===== src/rtl/seq_det_sched.sv =====
// seq_det_sched: round-robin scheduler sharing one "101" Moore detector core
// among CH = 2**CHW serial bit channels. Per-channel detector state lives in
// a small register file; one channel is granted per cycle.
//
// Optional feature macro: SEQ_SCHED_CNT_EN adds per-channel 8-bit saturating
// match counters and the match_cnt port.
//
// Ports:
//   clk          clock, rising edge
//   rst          asynchronous active-high reset
//   in_valid     [CH]   per-channel bit-available flag
//   in_bit       [CH]   per-channel serial bit
//   in_ready     [CH]   combinational one-hot grant (consume = valid & ready)
//   ch_clr       [CH]   per-channel synchronous clear (state and counter)
//   match_valid         registered one-cycle "101" detect pulse
//   match_ch     [CHW]  registered index of the matching channel
//   match_cnt    [8*CH] per-channel match counters (SEQ_SCHED_CNT_EN only)
module seq_det_sched #(
  parameter int unsigned CHW = 2
) (
  input  logic                  clk,
  input  logic                  rst,
  input  logic [(2**CHW)-1:0]   in_valid,
  input  logic [(2**CHW)-1:0]   in_bit,
  output logic [(2**CHW)-1:0]   in_ready,
  input  logic [(2**CHW)-1:0]   ch_clr,
  output logic                  match_valid,
  output logic [CHW-1:0]        match_ch
`ifdef SEQ_SCHED_CNT_EN
  ,
  output logic [8*(2**CHW)-1:0] match_cnt
`endif
);

  localparam int unsigned CH    = 2**CHW;
  localparam int unsigned CNT_W = 8;

  typedef enum logic [1:0] {
    ST_A = 2'b00,  // idle
    ST_B = 2'b01,  // seen 1
    ST_C = 2'b10,  // seen 10
    ST_D = 2'b11   // seen 101
  } state_e;

  state_e         state_q [CH];
  state_e         state_d [CH];
  logic [CHW-1:0] ptr_q, ptr_d;
  logic           match_valid_q, match_valid_d;
  logic [CHW-1:0] match_ch_q, match_ch_d;

  logic [CH-1:0]  eligible;
  logic           grant_vld;
  logic [CHW-1:0] grant_idx;
  logic [CHW-1:0] scan_idx;
  state_e         grant_next;

  // Shared detector next-state function
  function automatic state_e det_next(input state_e s, input logic x);
    state_e n;
    case (s)
      ST_A:    n = x ? ST_B : ST_A;
      ST_B:    n = x ? ST_B : ST_C;
      ST_C:    n = x ? ST_D : ST_A;
      default: n = x ? ST_B : ST_C;
    endcase
    return n;
  endfunction

  // A channel being cleared is not eligible this cycle
  assign eligible = in_valid & ~ch_clr;

  // Rotating-priority scan starting at ptr; index arithmetic wraps mod CH
  always_comb begin
    grant_vld = 1'b0;
    grant_idx = '0;
    scan_idx  = '0;
    for (int unsigned k = 0; k < CH; k++) begin
      scan_idx = ptr_q + CHW'(k);
      if (!grant_vld && eligible[scan_idx]) begin
        grant_vld = 1'b1;
        grant_idx = scan_idx;
      end
    end
  end

  // One-hot grant
  always_comb begin
    in_ready = '0;
    if (grant_vld) begin
      in_ready[grant_idx] = 1'b1;
    end
  end

  assign grant_next = det_next(state_q[grant_idx], in_bit[grant_idx]);

  // Next-state for register file, pointer and match outputs
  always_comb begin
    for (int unsigned i = 0; i < CH; i++) begin
      state_d[i] = state_q[i];
      if (ch_clr[i]) begin
        state_d[i] = ST_A;
      end
    end
    ptr_d         = ptr_q;
    match_valid_d = 1'b0;
    match_ch_d    = match_ch_q;
    if (grant_vld) begin
      // granted channel is never cleared in the same cycle (masked above)
      state_d[grant_idx] = grant_next;
      ptr_d              = grant_idx + CHW'(1);
      if (grant_next == ST_D) begin
        match_valid_d = 1'b1;
        match_ch_d    = grant_idx;
      end
    end
  end

  // State registers
  always_ff @(posedge clk or posedge rst) begin
    if (rst) begin
      for (int unsigned i = 0; i < CH; i++) begin
        state_q[i] <= ST_A;
      end
      ptr_q         <= '0;
      match_valid_q <= 1'b0;
      match_ch_q    <= '0;
    end else begin
      for (int unsigned i = 0; i < CH; i++) begin
        state_q[i] <= state_d[i];
      end
      ptr_q         <= ptr_d;
      match_valid_q <= match_valid_d;
      match_ch_q    <= match_ch_d;
    end
  end

  assign match_valid = match_valid_q;
  assign match_ch    = match_ch_q;

`ifdef SEQ_SCHED_CNT_EN
  logic [CNT_W-1:0] cnt_q [CH];
  logic [CNT_W-1:0] cnt_d [CH];

  // Saturating counters; clear has priority over increment
  always_comb begin
    for (int unsigned i = 0; i < CH; i++) begin
      cnt_d[i] = cnt_q[i];
      if (match_valid_d && (grant_idx == CHW'(i)) && (cnt_q[i] != {CNT_W{1'b1}})) begin
        cnt_d[i] = cnt_q[i] + CNT_W'(1);
      end
      if (ch_clr[i]) begin
        cnt_d[i] = '0;
      end
    end
  end

  always_ff @(posedge clk or posedge rst) begin
    if (rst) begin
      for (int unsigned i = 0; i < CH; i++) begin
        cnt_q[i] <= '0;
      end
    end else begin
      for (int unsigned i = 0; i < CH; i++) begin
        cnt_q[i] <= cnt_d[i];
      end
    end
  end

  for (genvar gi = 0; gi < CH; gi++) begin : g_cnt_out
    assign match_cnt[CNT_W*gi +: CNT_W] = cnt_q[gi];
  end
`endif

endmodule

===== config.mk =====
export PLATFORM = ihp-sg13g2
export DESIGN_NAME = seq_det_sched
export DESIGN_NICKNAME = d
export VERILOG_FILES = /design/src/rtl/seq_det_sched.sv
export SDC_FILE = /design/constraint.sdc
export NUM_CORES = 1
export LEC_CHECK = 0
export ABC_AREA = 1
export BUFFER_PORTS_ARGS = -buffer_cell sg13g2_buf_2
export CORE_UTILIZATION = 38
export CTS_CLUSTER_DIAMETER = 40
export DETAILED_ROUTE_END_ITERATION = 6
export PLACE_DENSITY = 0.67
export SLEW_MARGIN = 5
export SYNTH_ARGS = -nofsm -noshare
export SYNTH_HDL_FRONTEND = slang
export SYNTH_SLANG_ARGS = --single-unit
export TNS_END_PERCENT = 1

===== constraint.sdc =====
create_clock -name clk -period 4.81 [get_ports clk]
set_input_delay 0.962 -clock clk [delete_from_list [all_inputs] [get_ports clk]]
set_output_delay 0.962 -clock clk [all_outputs]
set_load 0.005 [all_outputs]

==> impl_metrics.py, run 1 <==
metrics = {
    "yosys": {
        "synth_seq_cells": 13,
        "ys_types": 20,
        "number_of_warnings_reported_in_the_yosys_synthesis_log": 1,
        "synthesized_instance_count": 163,
        "synthesis.area_per_instance_sq_um": 11.8,
        "yosys-top-cells-area": "sg13g2_dfrbpq_1 33%, sg13g2_nand2_1 17%, sg13g2_nand3_1 12%, sg13g2_inv_1 6.5%, sg13g2_nand2_2 5.1%",
        "syn-num-nets": 177,
        "syn-cell-area_sq_mm": 0.00192,
        "synth.yosys.seq_area_share_pct": 33.2,
        "synth_top_cell_area_share_pct": 33.2,
        "dominantRegCellSynth": "sg13g2_dfrbpq_1",
        "synth_area_leader_cell": "sg13g2_dfrbpq_1",
        "yosysMostFrequentCell": "sg13g2_nand2_1",
        "synth_commonest_cells": "45 x sg13g2_nand2_1, 26 x sg13g2_nand3_1, 23 x sg13g2_inv_1, 13 x sg13g2_dfrbpq_1, 13 x sg13g2_nor2_1",
    },
    "critical_path": {
        "worstSetupPathType": "input pin to output port",
        "critical_path.reg2reg.endpoint": "state_q[5]$_DFF_PP0_",
        "crit_path_start_kind": "input pin",
        "cp_data_arrival_time_ps": 2290,
        "rr_worst_depth": 19,
        "slowest_stage": "sg13g2_buf_1",
        "path_cells": "buf_2 > inv_1 > nand3_1 > a21oi_1 > nor2_1 > nand2_2 > nand3_1 > nand2_2 > buf_1 > buf_1 > nand2_1 > inv_1 > buf_2",
        "cp-end-kind": "output port",
        "timing.rr.start": "ptr_q[0]$_DFFE_PP0P_",
        "worstPathRequired_ps": 3850,
        "setup.reg_to_reg.worst_slack_ps": 2650,
        "timing.critical_path.fanout_max": 7,
        "critical_path.top_delay_family": "buffers and inverters",
        "max_stage_delay_ps": 180,
        "worst_path_bufs_invs": 6,
    },
    "clock_tree": {
        "cts_tree": "built",
        "postCtsHoldBufs": 0,
        "buffers_from_clock_root_to_sink_at_most": 2,
        "cts-resized-gates": 0,
        "cts_made_buffers": 3,
        "clkTransAtPathRegs_ps": 50,
        "tritoncts_num_sinks": 13,
        "cts_htree_levels": 1,
        "cts_post_setup_buffers_inserted": 0,
        "insertion_delay_ps": 180,
        "cts-root-buf": "sg13g2_buf_4",
    },
    "floorplan": {
        "pin_count": 21,
        "nWellTaps": 0,
        "floorplan.initialDensity_pct": 39.9,
        "core_area_sq_mm": 0.00480,
        "die_height_um": 106,
        "rows": 18,
        "dieWidth_um": 106,
        "floorplan.die_area_sq_mm": 0.0112,
    },
    "route": {
        "avgViaCountPerCell": 5.55,
        "drt_pre_antenna_iters": 4,
        "metal4RoutedLength_um": 52,
        "drtAntennaViolNets": 0,
        "metal3WireLength_um": 1770,
        "wl_per_cell_um": 19.5,
        "routed-via-count": 1049,
        "wirelength_um": 3680,
        "detailedRoute.firstIterationViolations": 80,
        "route.detailed.drc": 0,
        "route.layer.metal2.wl_um": 1860,
    },
    "sta": {
        "timing.clock.skew_ps": 2.65,
        "max_slew.worst_pin.slew_ps": 247,
        "fanout_violations": 0,
        "finalCritPeriodShare_pct": 67.5,
        "final-hold-violation-count": 0,
        "slew_viol_final": 0,
        "timing.final.setup_violations": 0,
        "timing.final.crit_period_ps": 3250,
        "slew-limit-headroom_pct": 90.2,
        "unrepaired_setup_endpoints_after_global_routing": "false",
        "fmax_mhz": 308,
        "setup_total_negative_slack_ps": 0,
    },
    "placement": {
        "buffer_ports.inserted": 20,
        "gp_congestion": 0.492,
        "final_hpwl_dp_um": 3090,
    },
    "global_route": {
        "first_global_vias": 1057,
        "antenna_found_initial": 0,
        "grt-ovfl-total": 0,
        "grt_usage_pct": 4.94,
        "grt_start_max_net_pins": 9,
        "grt_first_pass_wirelength_um": 6180,
    },
    "min_path": {
        "timing.hold.worst.start": "match_ch[0]$_DFFE_PP0P_",
        "hold_path.class": "flip-flop to flip-flop",
        "worstHoldEndpoint": "match_ch[0]$_DFFE_PP0P_",
        "worst_hold_path_stage_count": 2,
    },
    "outcome": {
        "outcome": "complete, no violations",
    },
    "layout": {
        "drive_above_1_share_pct": 20.6,
        "antenna-diode-count": 0,
        "final.fill_count": 320,
        "final_net_count": 204,
        "area_growth_syn_to_layout_pct": 9.56,
    },
    "flow_run": {
        "timing.max_cap.violations": 0,
    },
}
## layer usage
layer	share of wire (%)	track usage [%]	vias up
Metal4	1.4	0	0
Metal5	0	0	-
Metal3	48	8.41	10
Metal1	-	-	578
Metal2	50	11.7	461
## worst max path at each step
stage / cells after the start / start / to / slack (ps)
2_1_floorplan: 11 / ch_clr[2] / in_ready[2] / 2130
3_3_place_gp: 13 / ch_clr[1] / in_ready[2] / 1590
3_5_place_dp: 13 / ch_clr[1] / in_ready[2] / 1580
4_1_cts: 13 / ch_clr[1] / in_ready[2] / 1580
5_1_grt: 13 / ch_clr[1] / in_ready[2] / 1350
6_report: 13 / ch_clr[1] / in_ready[2] / 1560
## placed cells by master, fill, tap and decap left out, types with 5 or more instances in the layout
cell,synthesis,routed
sg13g2_o21ai_1,5,5
sg13g2_nor2b_1,5,5
sg13g2_nand3_1,26,26
sg13g2_nand2_2,9,9
sg13g2_buf_2,0,20
sg13g2_nor2_2,5,5
sg13g2_nor2_1,13,13
sg13g2_nand2_1,45,45
sg13g2_nor3_1,7,7
sg13g2_buf_1,0,5
sg13g2_inv_1,23,24
sg13g2_dfrbpq_1,13,13
## worst register-to-register path, stage by stage, from the launching register on
cell and delay (ps):
sg13g2_dfrbpq_1 340, sg13g2_inv_8 50, sg13g2_buf_1 140, sg13g2_nand3_1 70, sg13g2_nand2_1 90, sg13g2_nor2_1 110, sg13g2_nor2_1 70, sg13g2_nand2_2 40
sg13g2_nand3_1 80, sg13g2_nand2_2 50, sg13g2_buf_1 130, sg13g2_buf_1 180, sg13g2_nand2_1 130, sg13g2_nor2b_1 90, sg13g2_nor2_1 50, sg13g2_nand2_1 80
sg13g2_nand3_1 90, sg13g2_nand2_1 120, sg13g2_nand2_1 90, sg13g2_nand2_1 40
## area by class of cell
| cell class | instances | area [sq um] | area share (%) |
|---|---|---|---|
| clock buffer | 3 | 43.5 | 2.07 |
| clock inverter | 1 | 5.44 | 0.259 |
| inverter | 24 | 143 | 6.82 |
| multi-input combinational | 123 | 1050 | 50.2 |
| sequential | 13 | 637 | 30.3 |
| timing repair buffer | 25 | 218 | 10.4 |
## state kept, by name (all words and copies together) (netlist names)
| register | cells |
|---|---|
| ptr_q | 2 |
| state_q | 8 |
| match_ch | 2 |
| match_valid | 1 |
## through the flow
step                setup slack, ps  utilization, %  hold slack, ps  instance area (sq um)  instances
detailed placement             1580            42.7             279                   2050        185
finish                         1560            43.8             293                   2100        189
global route                   1350            43.8             305                   2100        189
global placement               1590            42.7             277                   2050        185
CTS                            1580            43.8             294                   2100        189
floorplan                      2130               -             274                   1920        163
## logic make-up (layout without fill, tap and decap cells)
kind of cell	Yosys count	in the layout	synth area share [%]
AOI/OAI and AO/OA	6	6	2.84
xor gates and xnor gates	1	1	0.757
buffers and inverters	27	53	11.8
DFF	13	13	33.2
and+or+nand+nor	116	116	51.4
Power of run 1 is not shown: default switching activity piles up to over one toggle a cycle in this logic, so the estimate is an artifact.
==> run 2, diff against run 1 <==
--- a/config.mk
+++ b/config.mk
@@ -5,12 +5,12 @@
 export SDC_FILE = /design/constraint.sdc
 export NUM_CORES = 1
 export LEC_CHECK = 0
-export ABC_AREA = 1
+export ABC_AREA = 0
 export BUFFER_PORTS_ARGS = -buffer_cell sg13g2_buf_2
 export CORE_UTILIZATION = 38
 export CTS_CLUSTER_DIAMETER = 40
 export DETAILED_ROUTE_END_ITERATION = 6
-export PLACE_DENSITY = 0.67
+export PLACE_DENSITY = 0.71
 export SLEW_MARGIN = 5
 export SYNTH_ARGS = -nofsm -noshare
 export SYNTH_HDL_FRONTEND = slang
==> constraint.sdc (replaced) <==
create_clock -name clk -period 2.87 [get_ports clk]
set_input_delay 0.574 -clock clk [delete_from_list [all_inputs] [get_ports clk]]
set_output_delay 0.574 -clock clk [all_outputs]
set_load 0.005 [all_outputs]
==> impl_metrics.py, run 2 <==
metrics = {
    "sta": {
        "fmax_mhz": 447,
        "timing.clock.skew_ps": 3.18,
        "slew_viol_final": 0,
        "slew-limit-headroom_pct": 85.0,
        "unrepaired_setup_endpoints_after_global_routing": "false",
        "setup_total_negative_slack_ps": 0,
        "finalCritPeriodShare_pct": 78.0,
        "timing.final.crit_period_ps": 2240,
        "fanout_violations": 0,
        "max_slew.worst_pin.slew_ps": 377,
        "final-hold-violation-count": 0,
        "timing.final.setup_violations": 0,
    },
    "global_route": {
        "grt-ovfl-total": 0,
        "use_metal2_pct": 12.4,
        "grt_first_pass_wirelength_um": 4640,
        "grt_start_max_net_pins": 9,
        "globalRoutemetal4Util_pct": 0.210,
        "grt_most_used_layer": "Metal2",
        "first_global_vias": 695,
        "antenna_found_initial": 0,
        "global_route.usage.metal3_pct": 6.34,
        "grt_usage_pct": 4.52,
    },
    "critical_path": {
        "rr_worst_depth": 7,
        "critical_path.reg2reg.endpoint": "match_ch[0]$_DFFE_PP0P_",
        "worstPathRequired_ps": 2300,
        "setup.reg_to_reg.worst_slack_ps": 1240,
        "timing.critical_path.fanout_max": 8,
        "cp_data_arrival_time_ps": 1660,
        "worstSetupPathType": "input pin to output port",
        "cp-end-kind": "output port",
        "timing.rr.start": "ptr_q[1]$_DFFE_PP0P_",
        "crit_path_start_kind": "input pin",
    },
    "route": {
        "drt_pre_antenna_iters": 4,
        "drtAntennaViolNets": 0,
        "routed-via-count": 708,
        "avgViaCountPerCell": 6.38,
        "detailedRoute.firstIterationViolations": 112,
        "route.detailed.drc": 0,
        "wirelength_um": 2820,
        "wl_per_cell_um": 25.4,
    },
    "yosys": {
        "synth_area_leader_cell": "sg13g2_dfrbpq_1",
        "number_of_warnings_reported_in_the_yosys_synthesis_log": 1,
        "synth_top_cell_area_share_pct": 42.4,
        "yosys-top-cells-area": "sg13g2_dfrbpq_1 42%, sg13g2_mux4_1 13%, sg13g2_inv_1 6.2%, sg13g2_nand3b_1 5.1%, sg13g2_a22oi_1 4.3%",
        "synth.yosys.seq_area_share_pct": 42.4,
        "ys_types": 23,
        "yosysMostFrequentCell": "sg13g2_inv_1",
        "synth_seq_cells": 13,
        "synth_commonest_cells": "17 x sg13g2_inv_1, 13 x sg13g2_dfrbpq_1, 6 x sg13g2_a22oi_1, 6 x sg13g2_nand3b_1",
        "synthesis.area_per_instance_sq_um": 17.1,
        "synthesized_instance_count": 88,
        "dominantRegCellSynth": "sg13g2_dfrbpq_1",
        "syn-num-nets": 102,
        "syn-cell-area_sq_mm": 0.00150,
    },
    "layout": {
        "seq_area_sq_um": 637,
        "final_net_count": 126,
        "registers.top_by_ff_count": "state_q",
        "layout.cells.most_common_list": "23 x sg13g2_buf_2, 18 x sg13g2_inv_1, 13 x sg13g2_dfrbpq_1, 6 x sg13g2_nand3b_1, 6 x sg13g2_a22oi_1",
        "multiInputGateArea_sq_um": 726,
        "area_growth_syn_to_layout_pct": 12.1,
        "antenna-diode-count": 0,
        "layout.core_utilization_pct": 44.6,
        "largest_reg_flops": 8,
        "drive_above_1_share_pct": 25.2,
        "layout.cells.most_common": "sg13g2_buf_2",
        "final.fill_count": 243,
    },
    "clock_tree": {
        "cts_htree_levels": 1,
        "cts_made_buffers": 3,
        "cts-root-buf": "sg13g2_buf_2",
        "postCtsHoldBufs": 0,
        "tritoncts_num_sinks": 13,
        "insertion_delay_ps": 170,
        "cts_tree": "built",
        "cts_post_setup_buffers_inserted": 0,
        "clkTransAtPathRegs_ps": 70,
        "buffers_from_clock_root_to_sink_at_most": 2,
        "cts-resized-gates": 0,
    },
    "min_path": {
        "hold_path.class": "flip-flop to flip-flop",
        "worstHoldEndpoint": "state_q[5]$_DFF_PP0_",
        "timing.hold.worst.start": "state_q[5]$_DFF_PP0_",
        "worst_hold_path_stage_count": 2,
    },
    "floorplan": {
        "floorplan.die_area_sq_mm": 0.00958,
        "core_area_sq_mm": 0.00377,
        "die_height_um": 97.9,
        "nWellTaps": 0,
        "floorplan.initialDensity_pct": 39.8,
        "dieWidth_um": 97.9,
        "rows": 16,
        "pin_count": 21,
    },
    "pwr": {
        "power.ir.vdd_worst_v": 0.00122,
        "power-per-cell-area_mw_per_mm2": 307,
        "leakage_nw": 136,
        "fin_total_pwr_uw": 517,
    },
    "placement": {
        "gp_congestion": 0.480,
        "buffer_ports.inserted": 20,
        "final_hpwl_dp_um": 2340,
    },
    "outcome": {
        "outcome": "complete, no violations",
    },
    "flow_run": {
        "timing.max_cap.violations": 0,
    },
}
==> run 2: kinds of logic after synthesis <==
logic type / count (synthesis) / synth area share [%]
AND/OR/NAND/NOR: 30 / 21.1
buffers and inverters: 20 / 9.30
AO/OA/AOI/OAI: 18 / 12.1
flip-flops: 13 / 42.4
multiplexers: 7 / 15.1
==> run 2: area by class of cell <==
cell class,count,share of cell area [%]
clock inverters,1,0.323
repair buffers,22,11.6
inverters,17,5.50
clock buffers,3,1.62
flip-flops and latches,13,37.8
multi-input cells,55,43.1
==> run 2: critical path, cell delays in order <==
cell,delay (ps)
sg13g2_buf_2,50
sg13g2_nor2b_2,150
sg13g2_nand3_1,90
sg13g2_a22oi_1,320
sg13g2_buf_1,210
sg13g2_nand2b_2,150
sg13g2_inv_1,40
sg13g2_buf_2,70
==> run 2: power by group <==
group	switching (mW)	internal (mW)
logic	0.0629	0.0753
clock network	0.0355	0.0221
registers	0.0191	0.302
==> run 2: metrics by stage <==
| stage | hold WS (ps) | setup WS, ps | cells | cell area (sq um) |
|---|---|---|---|---|
| 2_1_floorplan | 280 | 1100 | 88 | 1500 |
| 3_3_place_gp | 304 | 703 | 107 | 1650 |
| 3_5_place_dp | 304 | 631 | 107 | 1650 |
| 4_1_cts | 327 | 629 | 111 | 1680 |
| 5_1_grt | 339 | 502 | 111 | 1680 |
| 6_report | 325 | 632 | 111 | 1680 |
==> run 2: worst max path at each step <==
stage                startpoint     endpoint  slack [ps]  cells after the start
global placement    in_valid[2]  in_ready[1]         700                      8
global route        in_valid[2]  in_ready[1]         500                      8
floorplan           in_valid[2]  in_ready[0]        1100                      6
detailed placement  in_valid[2]  in_ready[1]         630                      8
finish              in_valid[2]  in_ready[1]         630                      8
CTS                 in_valid[2]  in_ready[1]         630                      8
==> run 2: metal layers <==
metal | up-vias | wire (um)
Metal2 | 307 | 1450
Metal4 | 2 | 189
Metal3 | 33 | 1180
Metal1 | 366 | -
Metal5 | - | 0
No activity file was read; power rests on OpenSTA's default activity.
==> run 3, diff against run 2 <==
--- a/config.mk
+++ b/config.mk
@@ -10,7 +10,7 @@
 export CORE_UTILIZATION = 38
 export CTS_CLUSTER_DIAMETER = 40
 export DETAILED_ROUTE_END_ITERATION = 6
-export PLACE_DENSITY = 0.71
+export PLACE_DENSITY = 0.68
 export SLEW_MARGIN = 5
 export SYNTH_ARGS = -nofsm -noshare
 export SYNTH_HDL_FRONTEND = slang
==> constraint.sdc (replaced) <==
create_clock -name clk -period 2.3 [get_ports clk]
set_input_delay 0.46 -clock clk [delete_from_list [all_inputs] [get_ports clk]]
set_output_delay 0.46 -clock clk [all_outputs]
set_load 0.005 [all_outputs]
==> impl_metrics.py, run 3 (synthesis results as in run 2) <==
metrics = {
    "layout": {
        "layout.cells.most_common_list": "23 x sg13g2_buf_2, 18 x sg13g2_inv_1, 13 x sg13g2_dfrbpq_1, 6 x sg13g2_nand3b_1, 6 x sg13g2_a22oi_1",
        "area_growth_syn_to_layout_pct": 12.6,
        "final_net_count": 127,
        "antenna-diode-count": 0,
        "final.fill_count": 235,
        "largest_reg_flops": 8,
        "layout.cells.most_common": "sg13g2_buf_2",
        "drive_above_1_share_pct": 25.0,
        "registers.top_by_ff_count": "state_q",
    },
    "placement": {
        "dp_worst_setup_slack_ps": 394,
        "buffer_ports.inserted": 20,
        "final_hpwl_dp_um": 2340,
        "gp_congestion": 0.473,
    },
    "floorplan": {
        "floorplan.initialDensity_pct": 39.8,
        "rows": 16,
        "core_area_sq_mm": 0.00377,
        "pin_count": 21,
        "die_height_um": 97.9,
        "nWellTaps": 0,
        "floorplan.die_area_sq_mm": 0.00958,
        "dieWidth_um": 97.9,
    },
    "route": {
        "route.detailed.drc": 0,
        "wirelength_um": 2830,
        "wl_per_cell_um": 25.2,
        "drtAntennaViolNets": 0,
        "drt_pre_antenna_iters": 4,
        "detailedRoute.firstIterationViolations": 85,
        "avgViaCountPerCell": 6.29,
        "routed-via-count": 704,
    },
    "pwr": {
        "power.ir.vdd_worst_v": 0.00184,
        "leakage_nw": 137,
        "power-per-cell-area_mw_per_mm2": 384,
        "fin_total_pwr_uw": 650,
    },
    "sta": {
        "finalCritPeriodShare_pct": 82.3,
        "timing.clock.skew_ps": 6.21,
        "timing.final.crit_period_ps": 1890,
        "timing.final.setup_violations": 0,
        "final-hold-violation-count": 0,
        "fmax_mhz": 528,
        "slew_viol_final": 0,
        "setup_total_negative_slack_ps": 0,
        "fanout_violations": 0,
        "unrepaired_setup_endpoints_after_global_routing": "false",
        "slew-limit-headroom_pct": 86.8,
        "max_slew.worst_pin.slew_ps": 332,
        "setup_ws_ps": 408,
    },
    "min_path": {
        "worst_hold_path_stage_count": 2,
        "timing.hold.worst.start": "state_q[3]$_DFF_PP0_",
        "worstHoldEndpoint": "state_q[3]$_DFF_PP0_",
        "hold_path.class": "flip-flop to flip-flop",
    },
    "clock_tree": {
        "insertion_delay_ps": 170,
        "buffers_from_clock_root_to_sink_at_most": 2,
        "clkTransAtPathRegs_ps": 80,
        "cts-root-buf": "sg13g2_buf_2",
        "cts-resized-gates": 0,
        "cts_post_setup_buffers_inserted": 0,
        "cts_htree_levels": 1,
        "cts_tree": "built",
        "postCtsHoldBufs": 0,
        "cts_made_buffers": 3,
        "tritoncts_num_sinks": 13,
    },
    "critical_path": {
        "rr_worst_depth": 7,
        "timing.critical_path.fanout_max": 6,
        "worstSetupPathType": "input pin to output port",
        "critical_path.reg2reg.endpoint": "match_ch[0]$_DFFE_PP0P_",
        "cp_data_arrival_time_ps": 1430,
        "crit_path_start_kind": "input pin",
        "setup.reg_to_reg.worst_slack_ps": 740,
        "timing.rr.start": "ptr_q[1]$_DFFE_PP0P_",
        "cp-end-kind": "output port",
        "worstPathRequired_ps": 1840,
    },
    "global_route": {
        "grt_start_max_net_pins": 9,
        "grt_usage_pct": 4.31,
        "grt-ovfl-total": 0,
        "first_global_vias": 737,
        "grt_first_pass_wirelength_um": 4520,
        "antenna_found_initial": 0,
    },
    "flow_run": {
        "timing.max_cap.violations": 0,
    },
    "outcome": {
        "outcome": "complete, no violations",
    },
}
## run 3: where the power goes
part	switching (mW)	total, mW	internal, mW
Sequential	0.0246	0.401	0.377
Clock	0.0469	0.0746	0.0276
Combinational	0.0793	0.174	0.0945
## run 3: metal layers
layer   wire length (um)  track usage (%)
Metal3              1130             6.14
Metal4                82                0
Metal2              1610             11.8
Metal5                 0                0
## run 3: critical path: stages
cell            delay (ps)
sg13g2_buf_2            50
sg13g2_nor2b_1         160
sg13g2_a21o_1          120
sg13g2_nand3_1         280
sg13g2_nand2_1          90
sg13g2_buf_1           140
sg13g2_inv_1            50
sg13g2_buf_2            80
## run 3: final cells by class
class	count	area, sq um	area share [%]
flip-flops and latches	13	637	37.7
inverters	17	92.5	5.47
repair buffers	23	203	12.0
clock inverters	1	5.44	0.322
clock buffers	3	27.2	1.61
multi-input cells	55	726	42.9
## run 3: how the worst max path moves through the flow
| stage | start | to | depth (start not counted) |
|---|---|---|---|
| final | in_valid[3] | in_ready[2] | 8 |
| after global routing | ch_clr[3] | in_ready[2] | 8 |
| after CTS | in_valid[3] | in_ready[2] | 8 |
| after detailed placement | in_valid[2] | match_ch[0]$_DFFE_PP0P_ | 8 |
| after global placement | in_valid[3] | in_ready[2] | 8 |
| after floorplan | in_valid[2] | in_ready[0] | 6 |
## run 3: through the flow
stage                     hold slack [ps]  util [%]  instance area [sq um]  instances
after floorplan                       280         -                   1500         88
after global placement                301      43.9                   1660        108
after detailed placement              307      43.9                   1660        108
after CTS                             330      44.8                   1690        112
after global routing                  347      44.8                   1690        112
final                                 331      44.8                   1690        112
